File: src/rtl/panda_lsu.sv
// Load/store unit: one request at a time from the core to a synchronous-read data RAM.
// Builds RAM strobes and lane-replicated data, then aligns and extends load data.
module panda_lsu #(
  parameter int unsigned DataWidth = 32,
  parameter int unsigned Depth     = 64
) (
  input  logic                       clk_i,
  input  logic                       rst_ni,
  input  logic                       req_valid_i,
  output logic                       req_ready_o,
  input  logic                       req_we_i,
  input  logic [1:0]                 req_size_i,
  input  logic                       req_unsigned_i,
  input  logic [31:0]                req_addr_i,
  input  logic [DataWidth-1:0]       req_wdata_i,
  output logic                       rsp_valid_o,
  output logic                       rsp_err_o,
  output logic [DataWidth-1:0]       rsp_rdata_o,
  output logic                       ram_ce_o,
  output logic [3:0]                 ram_we_o,
  output logic [$clog2(Depth)-1:0]   ram_addr_o,
  output logic [DataWidth-1:0]       ram_data_o,
  input  logic [DataWidth-1:0]       ram_data_i
);

  localparam int unsigned AddrW = $clog2(Depth);

  localparam logic [1:0] S_IDLE   = 2'd0;
  localparam logic [1:0] S_ACCESS = 2'd1;
  localparam logic [1:0] S_WAIT   = 2'd2;
  localparam logic [1:0] S_RESP   = 2'd3;

  localparam logic [1:0] SZ_BYTE = 2'b00;
  localparam logic [1:0] SZ_HALF = 2'b01;
  localparam logic [1:0] SZ_WORD = 2'b10;

  logic [1:0]           state_q, state_d;
  logic                 ready_q, ready_d;
  logic                 we_q, we_d;
  logic [1:0]           size_q, size_d;
  logic                 uns_q, uns_d;
  logic [1:0]           off_q, off_d;
  logic                 rsp_valid_q, rsp_valid_d;
  logic                 rsp_err_q, rsp_err_d;
  logic [DataWidth-1:0] rsp_rdata_q, rsp_rdata_d;
  logic                 ram_ce_q, ram_ce_d;
  logic [3:0]           ram_we_q, ram_we_d;
  logic [AddrW-1:0]     ram_addr_q, ram_addr_d;
  logic [DataWidth-1:0] ram_data_q, ram_data_d;

  logic                 accept_c;
  logic                 err_c;
  logic [DataWidth-1:0] shifted_c;
  logic [DataWidth-1:0] load_c;

  assign accept_c = req_valid_i && ready_q;

  // Request legality, evaluated on the live inputs at acceptance
  always_comb begin
    err_c = 1'b0;
    case (req_size_i)
      SZ_BYTE: err_c = 1'b0;
      SZ_HALF: err_c = req_addr_i[0];
      SZ_WORD: err_c = (req_addr_i[1:0] != 2'b00);
      default: err_c = 1'b1;
    endcase
    if (req_addr_i[31:2] >= 30'(Depth)) begin
      err_c = 1'b1;
    end
  end

  // Align the addressed lane down to bit 0 and extend to full width
  always_comb begin
    shifted_c = ram_data_i >> {off_q, 3'b000};
    case (size_q)
      SZ_BYTE: load_c = uns_q ? {24'h0, shifted_c[7:0]}
                              : {{24{shifted_c[7]}}, shifted_c[7:0]};
      SZ_HALF: load_c = uns_q ? {16'h0, shifted_c[15:0]}
                              : {{16{shifted_c[15]}}, shifted_c[15:0]};
      default: load_c = shifted_c;
    endcase
  end

  always_comb begin
    state_d     = state_q;
    we_d        = we_q;
    size_d      = size_q;
    uns_d       = uns_q;
    off_d       = off_q;
    rsp_err_d   = 1'b0;
    rsp_rdata_d = rsp_rdata_q;
    ram_ce_d    = 1'b0;
    ram_we_d    = 4'b0000;
    ram_addr_d  = ram_addr_q;
    ram_data_d  = ram_data_q;

    case (state_q)
      S_IDLE: begin
        if (accept_c) begin
          we_d   = req_we_i;
          size_d = req_size_i;
          uns_d  = req_unsigned_i;
          off_d  = req_addr_i[1:0];
          if (err_c) begin
            state_d     = S_RESP;
            rsp_err_d   = 1'b1;
            rsp_rdata_d = '0;
          end else begin
            state_d    = S_ACCESS;
            ram_ce_d   = 1'b1;
            ram_addr_d = req_addr_i[2 +: AddrW];
            case (req_size_i)
              SZ_BYTE: begin
                ram_we_d   = req_we_i ? (4'b0001 << req_addr_i[1:0]) : 4'b0000;
                ram_data_d = {4{req_wdata_i[7:0]}};
              end
              SZ_HALF: begin
                ram_we_d   = req_we_i ? (4'b0011 << req_addr_i[1:0]) : 4'b0000;
                ram_data_d = {2{req_wdata_i[15:0]}};
              end
              default: begin
                ram_we_d   = req_we_i ? 4'b1111 : 4'b0000;
                ram_data_d = req_wdata_i;
              end
            endcase
          end
        end
      end
      S_ACCESS: begin
        if (we_q) begin
          state_d     = S_RESP;
          rsp_rdata_d = '0;
        end else begin
          state_d = S_WAIT;
        end
      end
      S_WAIT: begin
        state_d     = S_RESP;
        rsp_rdata_d = load_c;
      end
      default: begin
        state_d = S_IDLE;
      end
    endcase

    rsp_valid_d = (state_d == S_RESP);
    ready_d     = (state_d == S_IDLE);
  end

  always_ff @(posedge clk_i or negedge rst_ni) begin
    if (!rst_ni) begin
      state_q     <= S_IDLE;
      ready_q     <= 1'b1;
      we_q        <= 1'b0;
      size_q      <= 2'b00;
      uns_q       <= 1'b0;
      off_q       <= 2'b00;
      rsp_valid_q <= 1'b0;
      rsp_err_q   <= 1'b0;
      rsp_rdata_q <= '0;
      ram_ce_q    <= 1'b0;
      ram_we_q    <= 4'b0000;
      ram_addr_q  <= '0;
      ram_data_q  <= '0;
    end else begin
      state_q     <= state_d;
      ready_q     <= ready_d;
      we_q        <= we_d;
      size_q      <= size_d;
      uns_q       <= uns_d;
      off_q       <= off_d;
      rsp_valid_q <= rsp_valid_d;
      rsp_err_q   <= rsp_err_d;
      rsp_rdata_q <= rsp_rdata_d;
      ram_ce_q    <= ram_ce_d;
      ram_we_q    <= ram_we_d;
      ram_addr_q  <= ram_addr_d;
      ram_data_q  <= ram_data_d;
    end
  end

  assign req_ready_o = ready_q;
  assign rsp_valid_o = rsp_valid_q;
  assign rsp_err_o   = rsp_err_q;
  assign rsp_rdata_o = rsp_rdata_q;
  assign ram_ce_o    = ram_ce_q;
  assign ram_we_o    = ram_we_q;
  assign ram_addr_o  = ram_addr_q;
  assign ram_data_o  = ram_data_q;

endmodule

File: config.mk
export PLATFORM = asap7
export DESIGN_NAME = panda_lsu
export DESIGN_NICKNAME = d
export VERILOG_FILES = /design/src/rtl/panda_lsu.sv
export SDC_FILE = /design/constraint.sdc
export NUM_CORES = 1
export LEC_CHECK = 0
export BUFFER_PORTS_ARGS = -buffer_cell BUFx4_ASAP7_75t_R
export CAP_MARGIN = 15
export CORE_ASPECT_RATIO = 1.1
export CORE_MARGIN = 0.75
export CORE_UTILIZATION = 56
export CORNER = BC
export CTS_CLUSTER_DIAMETER = 50
export DETAILED_ROUTE_END_ITERATION = 8
export PLACE_DENSITY_LB_ADDON = 0.15
export SYNTH_ARGS = -nofsm -noshare
export SYNTH_HDL_FRONTEND = slang
export SYNTH_SLANG_ARGS = --single-unit
File: constraint.sdc
# times in ps, capacitances in fF
create_clock -name clk_i -period 440 [get_ports clk_i]
set_clock_uncertainty 20 [all_clocks]
set_input_delay 88 -clock clk_i [delete_from_list [all_inputs] [get_ports clk_i]]
set_output_delay 88 -clock clk_i [all_outputs]
set_load 2 [all_outputs]
==> results of run 1 <==
## registers in the layout, summed over array words and instances, names as in the netlist
| register | cells |
|---|---|
| off_q | 2 |
| ram_addr_o | 6 |
| ram_ce_o | 1 |
| ram_data_o | 32 |
| ram_we_o | 4 |
| req_ready_o | 1 |
| rsp_err_o | 1 |
| rsp_rdata_o | 32 |
| rsp_valid_o | 1 |
| size_q | 2 |
| state_q | 2 |
| uns_q | 1 |
| we_q | 1 |
## critical path, stage by stage, from the launching register on
cell and delay [ps]:
DFFASRHQNx1 83, INVx1 55, AND2x2 31, AO221x1 24, AND4x1 52, AO221x1 27
## cell type report
type | count | area (µm²) | area share (%)
clock buffers | 13 | 1.52 | 1.62
clock inverters | 2 | 0.190 | 0.202
inverters | 116 | 5.12 | 5.47
multi-input cells | 288 | 29.3 | 31.3
flip-flops and latches | 86 | 32.6 | 34.8
well taps | 86 | 2.51 | 2.68
tie cells | 86 | 3.76 | 4.02
repair buffers | 183 | 18.6 | 19.9
## Yosys cell counts
library cell,instances,share of area (%)
OA31x2,1,0.32
TIEHIx1,1,0.063
OA211x2,17,2.9
OR4x1,7,1.0
AO221x1,24,5.0
OR5x1,3,0.50
AND3x1,4,0.50
NOR2x2,1,0.21
OR2x2,25,3.2
AND2x2,45,5.7
BUFx3,5,0.63
NOR2x1,11,1.4
XOR2x2,1,0.23
BUFx6f,3,0.63
NAND2x1,12,1.5
INVx1,114,7.2
OA21x2,23,3.4
AOI211x1,8,2.0
AO21x1,76,9.6
AND4x1,3,0.44
INVx3,1,0.11
DFFASRHQNx1,86,47
OR3x1,13,1.6
AOI22x1,1,0.21
BUFx2,20,2.1
INVx2,1,0.084
OAI22x1,7,1.5
AO32x1,1,0.17
NOR3x1,1,0.23
OAI21x1,4,0.67
## power breakdown
part           switching, mW  internal [mW]  leakage [nW]  total (mW)
combinational          0.276          0.305          39.2       0.581
sequential            0.0537          0.309          9.05       0.363
clock                 0.0988         0.0856          1.33       0.184
total                  0.429          0.700          49.6        1.13
## worst paths after layout
kind | from | end | slack, ps | depth (start not counted)
setup reg to reg | off_q[1] | rsp_rdata_o[22] | 129 | 5
hold reg to reg | rsp_rdata_o[12] | rsp_rdata_o[12] | 20 | 1
min in group asynchronous | rst_ni | we_q | 33 | 1
hold / removal | rsp_rdata_o[12] | rsp_rdata_o[12] | 20 | 1
setup / recovery | off_q[1] | rsp_rdata_o[22] | 129 | 5
max in group asynchronous | rst_ni | rsp_rdata_o[29] | 298 | 1
## kinds of logic after synthesis
family / after synthesis / synth area share [%]
AO/OA/AOI/OAI: 162 / 25.7
buffers and inverters: 144 / 10.7
AND/OR/NAND/NOR: 125 / 16.3
flip-flops: 86 / 47.0
XOR/XNOR: 1 / 0.231
other: 1 / 0.0630
## stage by stage
stage               setup slack, ps  hold WS [ps]  utilization, %  power, mW
floorplan                       161          16.9               -      0.787
global placement                120          18.5            74.8      0.938
detailed placement              117          18.9            74.8      0.947
CTS                             136          18.9            76.2       1.13
global route                    123          20.0            76.2       1.17
finish                          129          19.6            76.2       1.13
## per-layer routing
| layer | global-route usage [%] | part of all wire, % | up-vias |
|---|---|---|---|
| M7 | 0 | 0 | - |
| M6 | 0 | 0 | 0 |
| M5 | 5.25 | 5.5 | 0 |
| M4 | 3.69 | 13 | 118 |
| M3 | 24.3 | 49 | 507 |
| M2 | 26.8 | 33 | 3014 |
| M1 | - | - | 2123 |
==> summary.md, run 1 <==
| Metric | Value |
|---|---|
| Status | complete, no violations |
| DIE AREA | about 160 µm² |
| Via count of the first global-routing pass | roughly 5,500 |
| WP data required | 454 ps |
| Post-synthesis sequential area ratio | roughly 47% |
| Setup TNS | 0 ps |
| Critical path fanouts, max | 20 |
| Number of port buffers | 180 |
| RSZ-0062 raised after global routing | false |
| Final setup viols | 0 |
| Height of the chip | about 13 µm |
| Leakage dissipation | just under 50 nW |
| WL M2 | 521 µm |
| Clock Latency Late Sink | 48 ps |
| IR drop worst, VDD | 7.15 mV |
| Drt initial violations | between 150 and 200 |
| Final Critical Period | 311 ps |
| WS Path Type | reg2reg |
| First-pass GRT wire length | around 2.6 mm |
| Layout filler cell count | approximately 630 |
| # IOs | 181 |
| Most common cell after layout, fill and taps aside | BUFx4 |
| CORE AREA | 123 µm² |
| Syn-to-layout area delta | 34.9% |
| DRT Pass-1 Iters | 4 |
| All-layer global routing usage | roughly an eighth |
| Fin. max-slew vios | 0 |
| Yosys warns | 1 |
| Worst Tran Pin Value | approximately 230 ps |
| Synth Register Bits | 86 |
| Worst hold-check path type | reg2reg |
| Fmax | 3210 MHz |
| DP Area | 91.9 µm² |
| Period utilization | between 70% and 80% |
| Yosys cell types | 30 |
| Arr. time, crit path | between 300 and 400 ps |
| Gr ovfl total | 0 |
| Kind of end point of the critical path | register |
| ANT nets after route | 0 |
| Vias/cell | 6.70 |
| Max_cap viols | 0 |
| Slew HR | between 20% and 30% |
| Syn avg cell area | around 0.13 µm² |
| Standard-cell rows | between 40 and 50 |
| CTS resizes | 0 |
| Dpl hpwl | 1.25 mm |
| Root Buffer | BUFx4 |
| Ant diodes | 0 |
| Hold buffers post-CTS | 0 |
| Htree depth | 3 |
| CTS tree | done |
| Reg clk slew, reported paths | between 15 and 20 ps |
| Fraction of layout cells with a size suffix above 1 | about two fifths |
| Initial Util | between 50% and 60% |
| Critical Path Start Type | register |
| Most frequent cells in the layout | 189 x BUFx4, 114 x INVx1, 86 x DFFASRHQNx1, 86 x TIEHIx1, 76 x AO21x1 |
| Final WL | roughly 1.6 mm |
| Wirelength per Cell | approximately 1.8 µm |
| Mapped Area | just under 70 µm² |
| Syn Inst Count | 519 |
| P per Cell Area | about 12,000 nW/µm² |
| Clock Tree Buf Depth | 2 |
| Fin area | between 90 and 100 µm² |
| Nets | just under 900 |
| Die W | approximately 12 µm |
| Pin count of the biggest net entering global routing | between 80 and 90 |
| Wire length on M3 | 777 µm |
| Via count | roughly 5,800 |
| Clk sink count | 86 |
| # DRC | 0 |
| Total CTS buffers | 9 |
| Placer Congestion | slightly below 0.6 |
| Routed wire length on M4 | roughly 200 µm |
| Post-CTS Repair Setup Buffers | 0 |
| Final hold vios | 0 |
| Layout Cells excl Fill | 860 |
| Placed cell count | roughly 850 |
(Power assumes the default switching activity.)
==> inputs of run 2 (changes only) <==
CORE_UTILIZATION = 47   (was 56)
clock period = 280 ps   (was 440 ps; I/O delays follow)
==> run 2 against run 1 <==
  * Power grew 56%
  * Final area is 1.7% higher
  * Hold slack got worse by 17 ps
  * Clock-buffer cell count shrank 4
  * Highest routed layer unchanged
  * Setup slack worse by 94 ps
  * Combinational power is 64% higher
  * Global-route usage shrank 0.98 points
  * Sequential power grew 49%
  * Maximum frequency grew 27%
  * Via count is 0.45% higher
==> summary.md, run 2 (synthesis gave the netlist of run 1 again) <==
| Metric | Value |
|---|---|
| All-layer global routing usage | ~11% |
| # IOs | ~180 |
| WS Path Type | reg2reg |
| Root Buffer | BUFx4 |
| RSZ-0062 raised after global routing | false |
| First-pass GRT wire length | about 2.6 mm |
| Height of the chip | roughly 14 µm |
| Via count | around 5,800 |
| CTS resizes | 0 |
| ANT nets after route | 0 |
| Final Critical Period | 246 ps |
| Gr ovfl total | 0 |
| DRT Pass-1 Iters | 5 |
| CORE AREA | between 100 and 150 µm² |
| Number of port buffers | 180 |
| Via count of the first global-routing pass | between 5,000 and 6,000 |
| Arr. time, crit path | between 200 and 300 ps |
| Status | complete, no violations |
| Fmax | between 4000 and 5000 MHz |
| Clk sink count | between 80 and 90 |
| Standard-cell rows | between 40 and 50 |
| Nets | between 800 and 900 |
| Slew HR | around 64% |
| Worst hold-check path type | in2reg |
| Peak-usage layer in the global routing report | M3 |
| Htree depth | 3 |
| Total CTS buffers | 9 |
| M2 Track Usage GR | between 20% and 30% |
| R2R Setup Slk | between 30 and 40 ps |
| Dpl hpwl | about 1.3 mm |
| Max_cap viols | 0 |
| RR Endpoint | ram_data_o[20] |
| Syn-to-layout area delta | 37.2% |
| Initial Util | about half |
| Worst hold path depth | 2 |
| Vias/cell | 6.55 |
| Post-layout util | 66.3% |
| Final WL | 1.69 mm |
| IR drop worst, VDD | between 5 and 6 mV |
| DP Worst Slack | -5.00 ps |
| Wirelength per Cell | between 1.5 and 2 µm |
| # DRC | 0 |
| Final setup viols | 0 |
| Placer Congestion | 0.551 |
| Period utilization | about 88% |
| Kind of end point of the critical path | register |
| Fraction of layout cells with a size suffix above 1 | 41.7% |
| Most common cell after layout, fill and taps aside | BUFx4 |
| Drt initial violations | 164 |
| Setup TNS | 0 ps |
| Worst Tran Pin Value | 114 ps |
| Final hold vios | 0 |
| Die W | between 10 and 15 µm |
| Fin. max-slew vios | 0 |
| Pin count of the biggest net entering global routing | roughly 50 |
| DIE AREA | around 190 µm² |
| Ant diodes | 0 |
| Leakage dissipation | ~51 nW |
| Grt M4 use | approximately 3.8% |
| Clock Latency Late Sink | roughly 48 ps |
| Critical Path Start Type | register |
| Reg clk slew, reported paths | around 22 ps |
| Most frequent cells in the layout | 189 x BUFx4, 114 x INVx1, 86 x DFFASRHQNx1, 86 x TIEHIx1, 76 x AO21x1 |
| M3 Resource Use GR | 24.4% |
| Final worst setup slack | 34.3 ps |
| Clock Tree Buf Depth | 2 |
| Critical path fanouts, max | 23 |
| CTS tree | done |
| Critical Path Start | state_q[0] |
| P per Cell Area | ~19,000 nW/µm² |
| Worst Reg-to-Reg Cells | 5 |
| WP data required | around 290 ps |
| Layout filler cell count | between 700 and 800 |
| CP endpoint | ram_data_o[20] |
| Origin of the critical flop-to-flop path | state_q[0] |
## run 2: worst min-delay path by stage
stage	startpoint	end	slack, ps
floorplan	rst_ni	req_ready_o	10
global placement	rsp_rdata_o[7]	rsp_rdata_o[7]	18
detailed placement	rsp_rdata_o[13]	rsp_rdata_o[13]	19
CTS	req_addr_i[2]	ram_addr_o[0]	2
global route	req_addr_i[7]	ram_addr_o[5]	-0.03
finish	req_addr_i[7]	ram_addr_o[5]	3
## run 2: metal layers
layer	part of all wire (%)	routed length, µm
M3	52	873
M2	33	555
M6	0	0
M7	0	0
M4	11	180
M5	4.8	81
## run 2: cell type report
| cell class | count | area, µm² | share of cell area (%) |
|---|---|---|---|
| multi-input cells | 288 | 29.3 | 30.8 |
| clock buffers | 9 | 0.919 | 0.965 |
| inverters | 116 | 5.12 | 5.38 |
| flip-flops and latches | 86 | 32.6 | 34.2 |
| tie cells | 86 | 3.76 | 3.95 |
| clock inverters | 7 | 0.598 | 0.628 |
| well taps | 92 | 2.68 | 2.82 |
| repair buffers | 199 | 20.2 | 21.2 |
## run 2: power by group
part           total, mW  switching, mW  leakage (nW)  internal (mW)
clock              0.266          0.173          1.13         0.0927
sequential         0.542         0.0571          9.05          0.485
combinational      0.954          0.463          41.2          0.491
## run 2: worst max-delay path: stages, from the launching register on
cell,delay [ps]
DFFASRHQNx1,61
INVx1,10
OR4x1,30
OR4x1,47
INVx3,32
OA21x2,24
## run 2: what timing repair did
item,4_1_cts,5_1_grt
hold endpoints to repair,3,1
setup buffers,0,0
hold buffers,2,1
## run 2: stage by stage
stage	area, µm²	power, mW	hold slack, ps	std cells
floorplan	73.1	1.24	10.2	604
global placement	93.5	1.49	18.3	864
detailed placement	93.5	1.51	18.7	864
CTS	95.1	1.77	1.88	882
global route	95.2	1.83	-0.0264	883
finish	95.2	1.76	2.77	883
==> inputs of run 3 (changes only) <==
CORE_UTILIZATION = 30   (was 47)
==> run 3 against run 2 <==
  * Power grew 1.1%
  * First-iteration DRC count rose by 32%
  * Final area increased by 0.89%
  * Global-route usage is 3.1 points lower
  * Wire length rose by 9.6%
  * Largest power group unchanged
  * Largest cell class unchanged
==> summary.md, run 3 (synthesis gave the netlist of run 1 again) <==
| Metric | Value |
|---|---|
| CORE AREA | around 230 µm² |
| Combinational share of power | between 50% and 60% |
| Worst Hold End | ram_addr_o[3] |
| DIE AREA | roughly 280 µm² |
| Final WL | approximately 1.9 mm |
| Via count | ~5,800 |
| Routed wire length on M4 | approximately 190 µm |
| Clock Power Share | around 15% |
| Max_cap viols | 0 |
| Seq pwr share | a little under a third |
| Drt initial violations | about 220 |
| Kind of end point of the critical path | register |
| Htree depth | 3 |
| First-pass GRT wire length | ~2.9 mm |
| IR drop worst, VDD | between 5 and 6 mV |
| DP Worst Slack | around 10 ps |
| Int Pwr | 1.10 mW |
| Placer Congestion | approximately 0.56 |
| Most frequent cells in the layout | 189 x BUFx4, 114 x INVx1, 86 x DFFASRHQNx1, 86 x TIEHIx1, 76 x AO21x1 |
| Hold path start | req_addr_i[5] |
| Fin. max-slew vios | 0 |
| Arr. time, crit path | around 270 ps |
| Top cell by count, worst path | OR4x1 |
| Psw | about 690 µW |
| CTS tree | done |
| Ant diodes | 0 |
| Post-CTS Repair Setup Buffers | 0 |
| Bufs and invs on worst path | 2 |
| Via count of the first global-routing pass | approximately 5,500 |
| Worst hold slack | 3.75 ps |
| Final worst setup slack | about 30 ps |
| Leakage dissipation | ~50 nW |
| Crit path max-delay cell type | DFFASRHQNx1 |
| Largest stage delay on the critical path | just under 50 ps |
| Origin of the critical flop-to-flop path | state_q[1] |
| Root Buffer | BUFx4 |
| Clock Tree Buf Depth | 2 |
| Setup TNS | 0 ps |
| Pin count of the biggest net entering global routing | slightly below 60 |
| WL M2 | 730 µm |
| Worst hold path depth | 2 |
| P per Cell Area | 18,600 nW/µm² |
| Critical path fanouts, max | 32 |
| Vias/cell | 6.33 |
| # DRC | 0 |
| Final hold vios | 0 |
| Reg clk slew, reported paths | around 20 ps |
| ANT nets after route | 0 |
| Post-layout util | between 40% and 50% |
| Die W | between 15 and 20 µm |
| Switching part of the total | approximately 39% |
| CP cell instances | INVx1, OR4x1, OR4x1, BUFx6f, AND2x2, AO21x1 |
| CP top delay family | simple AND/OR/NAND/NOR gates |
| Worst Tran Pin Value | about 150 ps |
| Fraction of layout cells with a size suffix above 1 | roughly two fifths |
| Wire length on M3 | between 800 and 900 µm |
| RSZ-0062 raised after global routing | false |
| Initial Util | 30.6% |
| Fmax | 4000 MHz |
| Status | complete, no violations |
| Worst hold-check path type | in2reg |
| WP data required | 304 ps |
| Most common cell after layout, fill and taps aside | BUFx4 |
| RR Endpoint | ram_addr_o[0] |
| Height of the chip | ~17 µm |
| All-layer global routing usage | under 10% |
| Final Critical Period | about 250 ps |
| Total power | roughly 1.8 mW |
| Slew HR | between 50% and 60% |
| R2R Setup Slk | 30 ps |
| Critical Path Start Type | register |
| Syn-to-layout area delta | 38.4% |
| Dpl hpwl | 1.44 mm |
| Standard-cell rows | just under 60 |
| Clk sink count | 86 |
| Clock Latency Late Sink | 49 ps |
| Worst Reg-to-Reg Cells | 6 |
| Nets | between 800 and 900 |
| Number of port buffers | between 150 and 200 |
| Layout filler cell count | roughly 1,200 |
| Gr ovfl total | 0 |
| # IOs | ~180 |
| Period utilization | roughly nine tenths |
| Wirelength per Cell | between 2 and 2.5 µm |
| Final setup viols | 0 |
| Total CTS buffers | 9 |
| WS Path Type | reg2reg |
| DRT Pass-1 Iters | 4 |
==> run 3: through the flow <==
step	instance area, µm²	instances
2_1_floorplan	73.1	604
3_5_place_dp	94.3	890
3_3_place_gp	94.3	890
4_1_cts	95.8	904
6_report	96.1	908
5_1_grt	96.1	908
==> run 3: how the worst max path moves through the flow <==
stage,startpoint,end,depth (start not counted)
global placement,req_addr_i[19],ram_addr_o[3],7
CTS,state_q[1],ram_addr_o[3],6
global route,state_q[1],ram_addr_o[4],6
detailed placement,req_addr_i[19],ram_addr_o[3],7
floorplan,req_addr_i[19],ram_data_o[24],7
finish,state_q[1],ram_addr_o[0],6
==> run 3: power by group through the flow <==
stage / clock network (mW) / logic (mW) / registers [mW]
finish: 0.273 / 0.971 / 0.538
global route: 0.293 / 1.02 / 0.544
CTS: 0.278 / 0.975 / 0.539
detailed placement: 0 / 0.971 / 0.551
global placement: 0 / 0.966 / 0.549
floorplan: 0 / 0.694 / 0.543
==> run 3: per-layer routing <==
metal,vias to the layer above,GRT usage (%),part of all wire (%)
M1,2160,-,-
M2,3108,18.1,39
M3,397,16.1,47
M4,86,3.32,10
M5,0,2.46,3.7
M6,0,0,0
M7,-,0,0
==> run 3: repair_timing <==
| item | CTS | global route |
|---|---|---|
| endpoints found under the hold margin | 0 | 7 |
| resized for setup | 0 | 0 |
| hold buffers | 0 | 4 |
==> run 3: final cells by class <==
type | instances | area (µm²) | area share (%)
Sequential cell | 86 | 32.6 | 33.9
Multi-Input combinational cell | 288 | 29.3 | 30.5
Timing Repair Buffer | 202 | 20.4 | 21.3
Inverter | 116 | 5.12 | 5.33
Tie cell | 86 | 3.76 | 3.92
Tap cell | 116 | 3.38 | 3.52
Clock buffer | 11 | 1.22 | 1.28
Clock inverter | 3 | 0.248 | 0.258
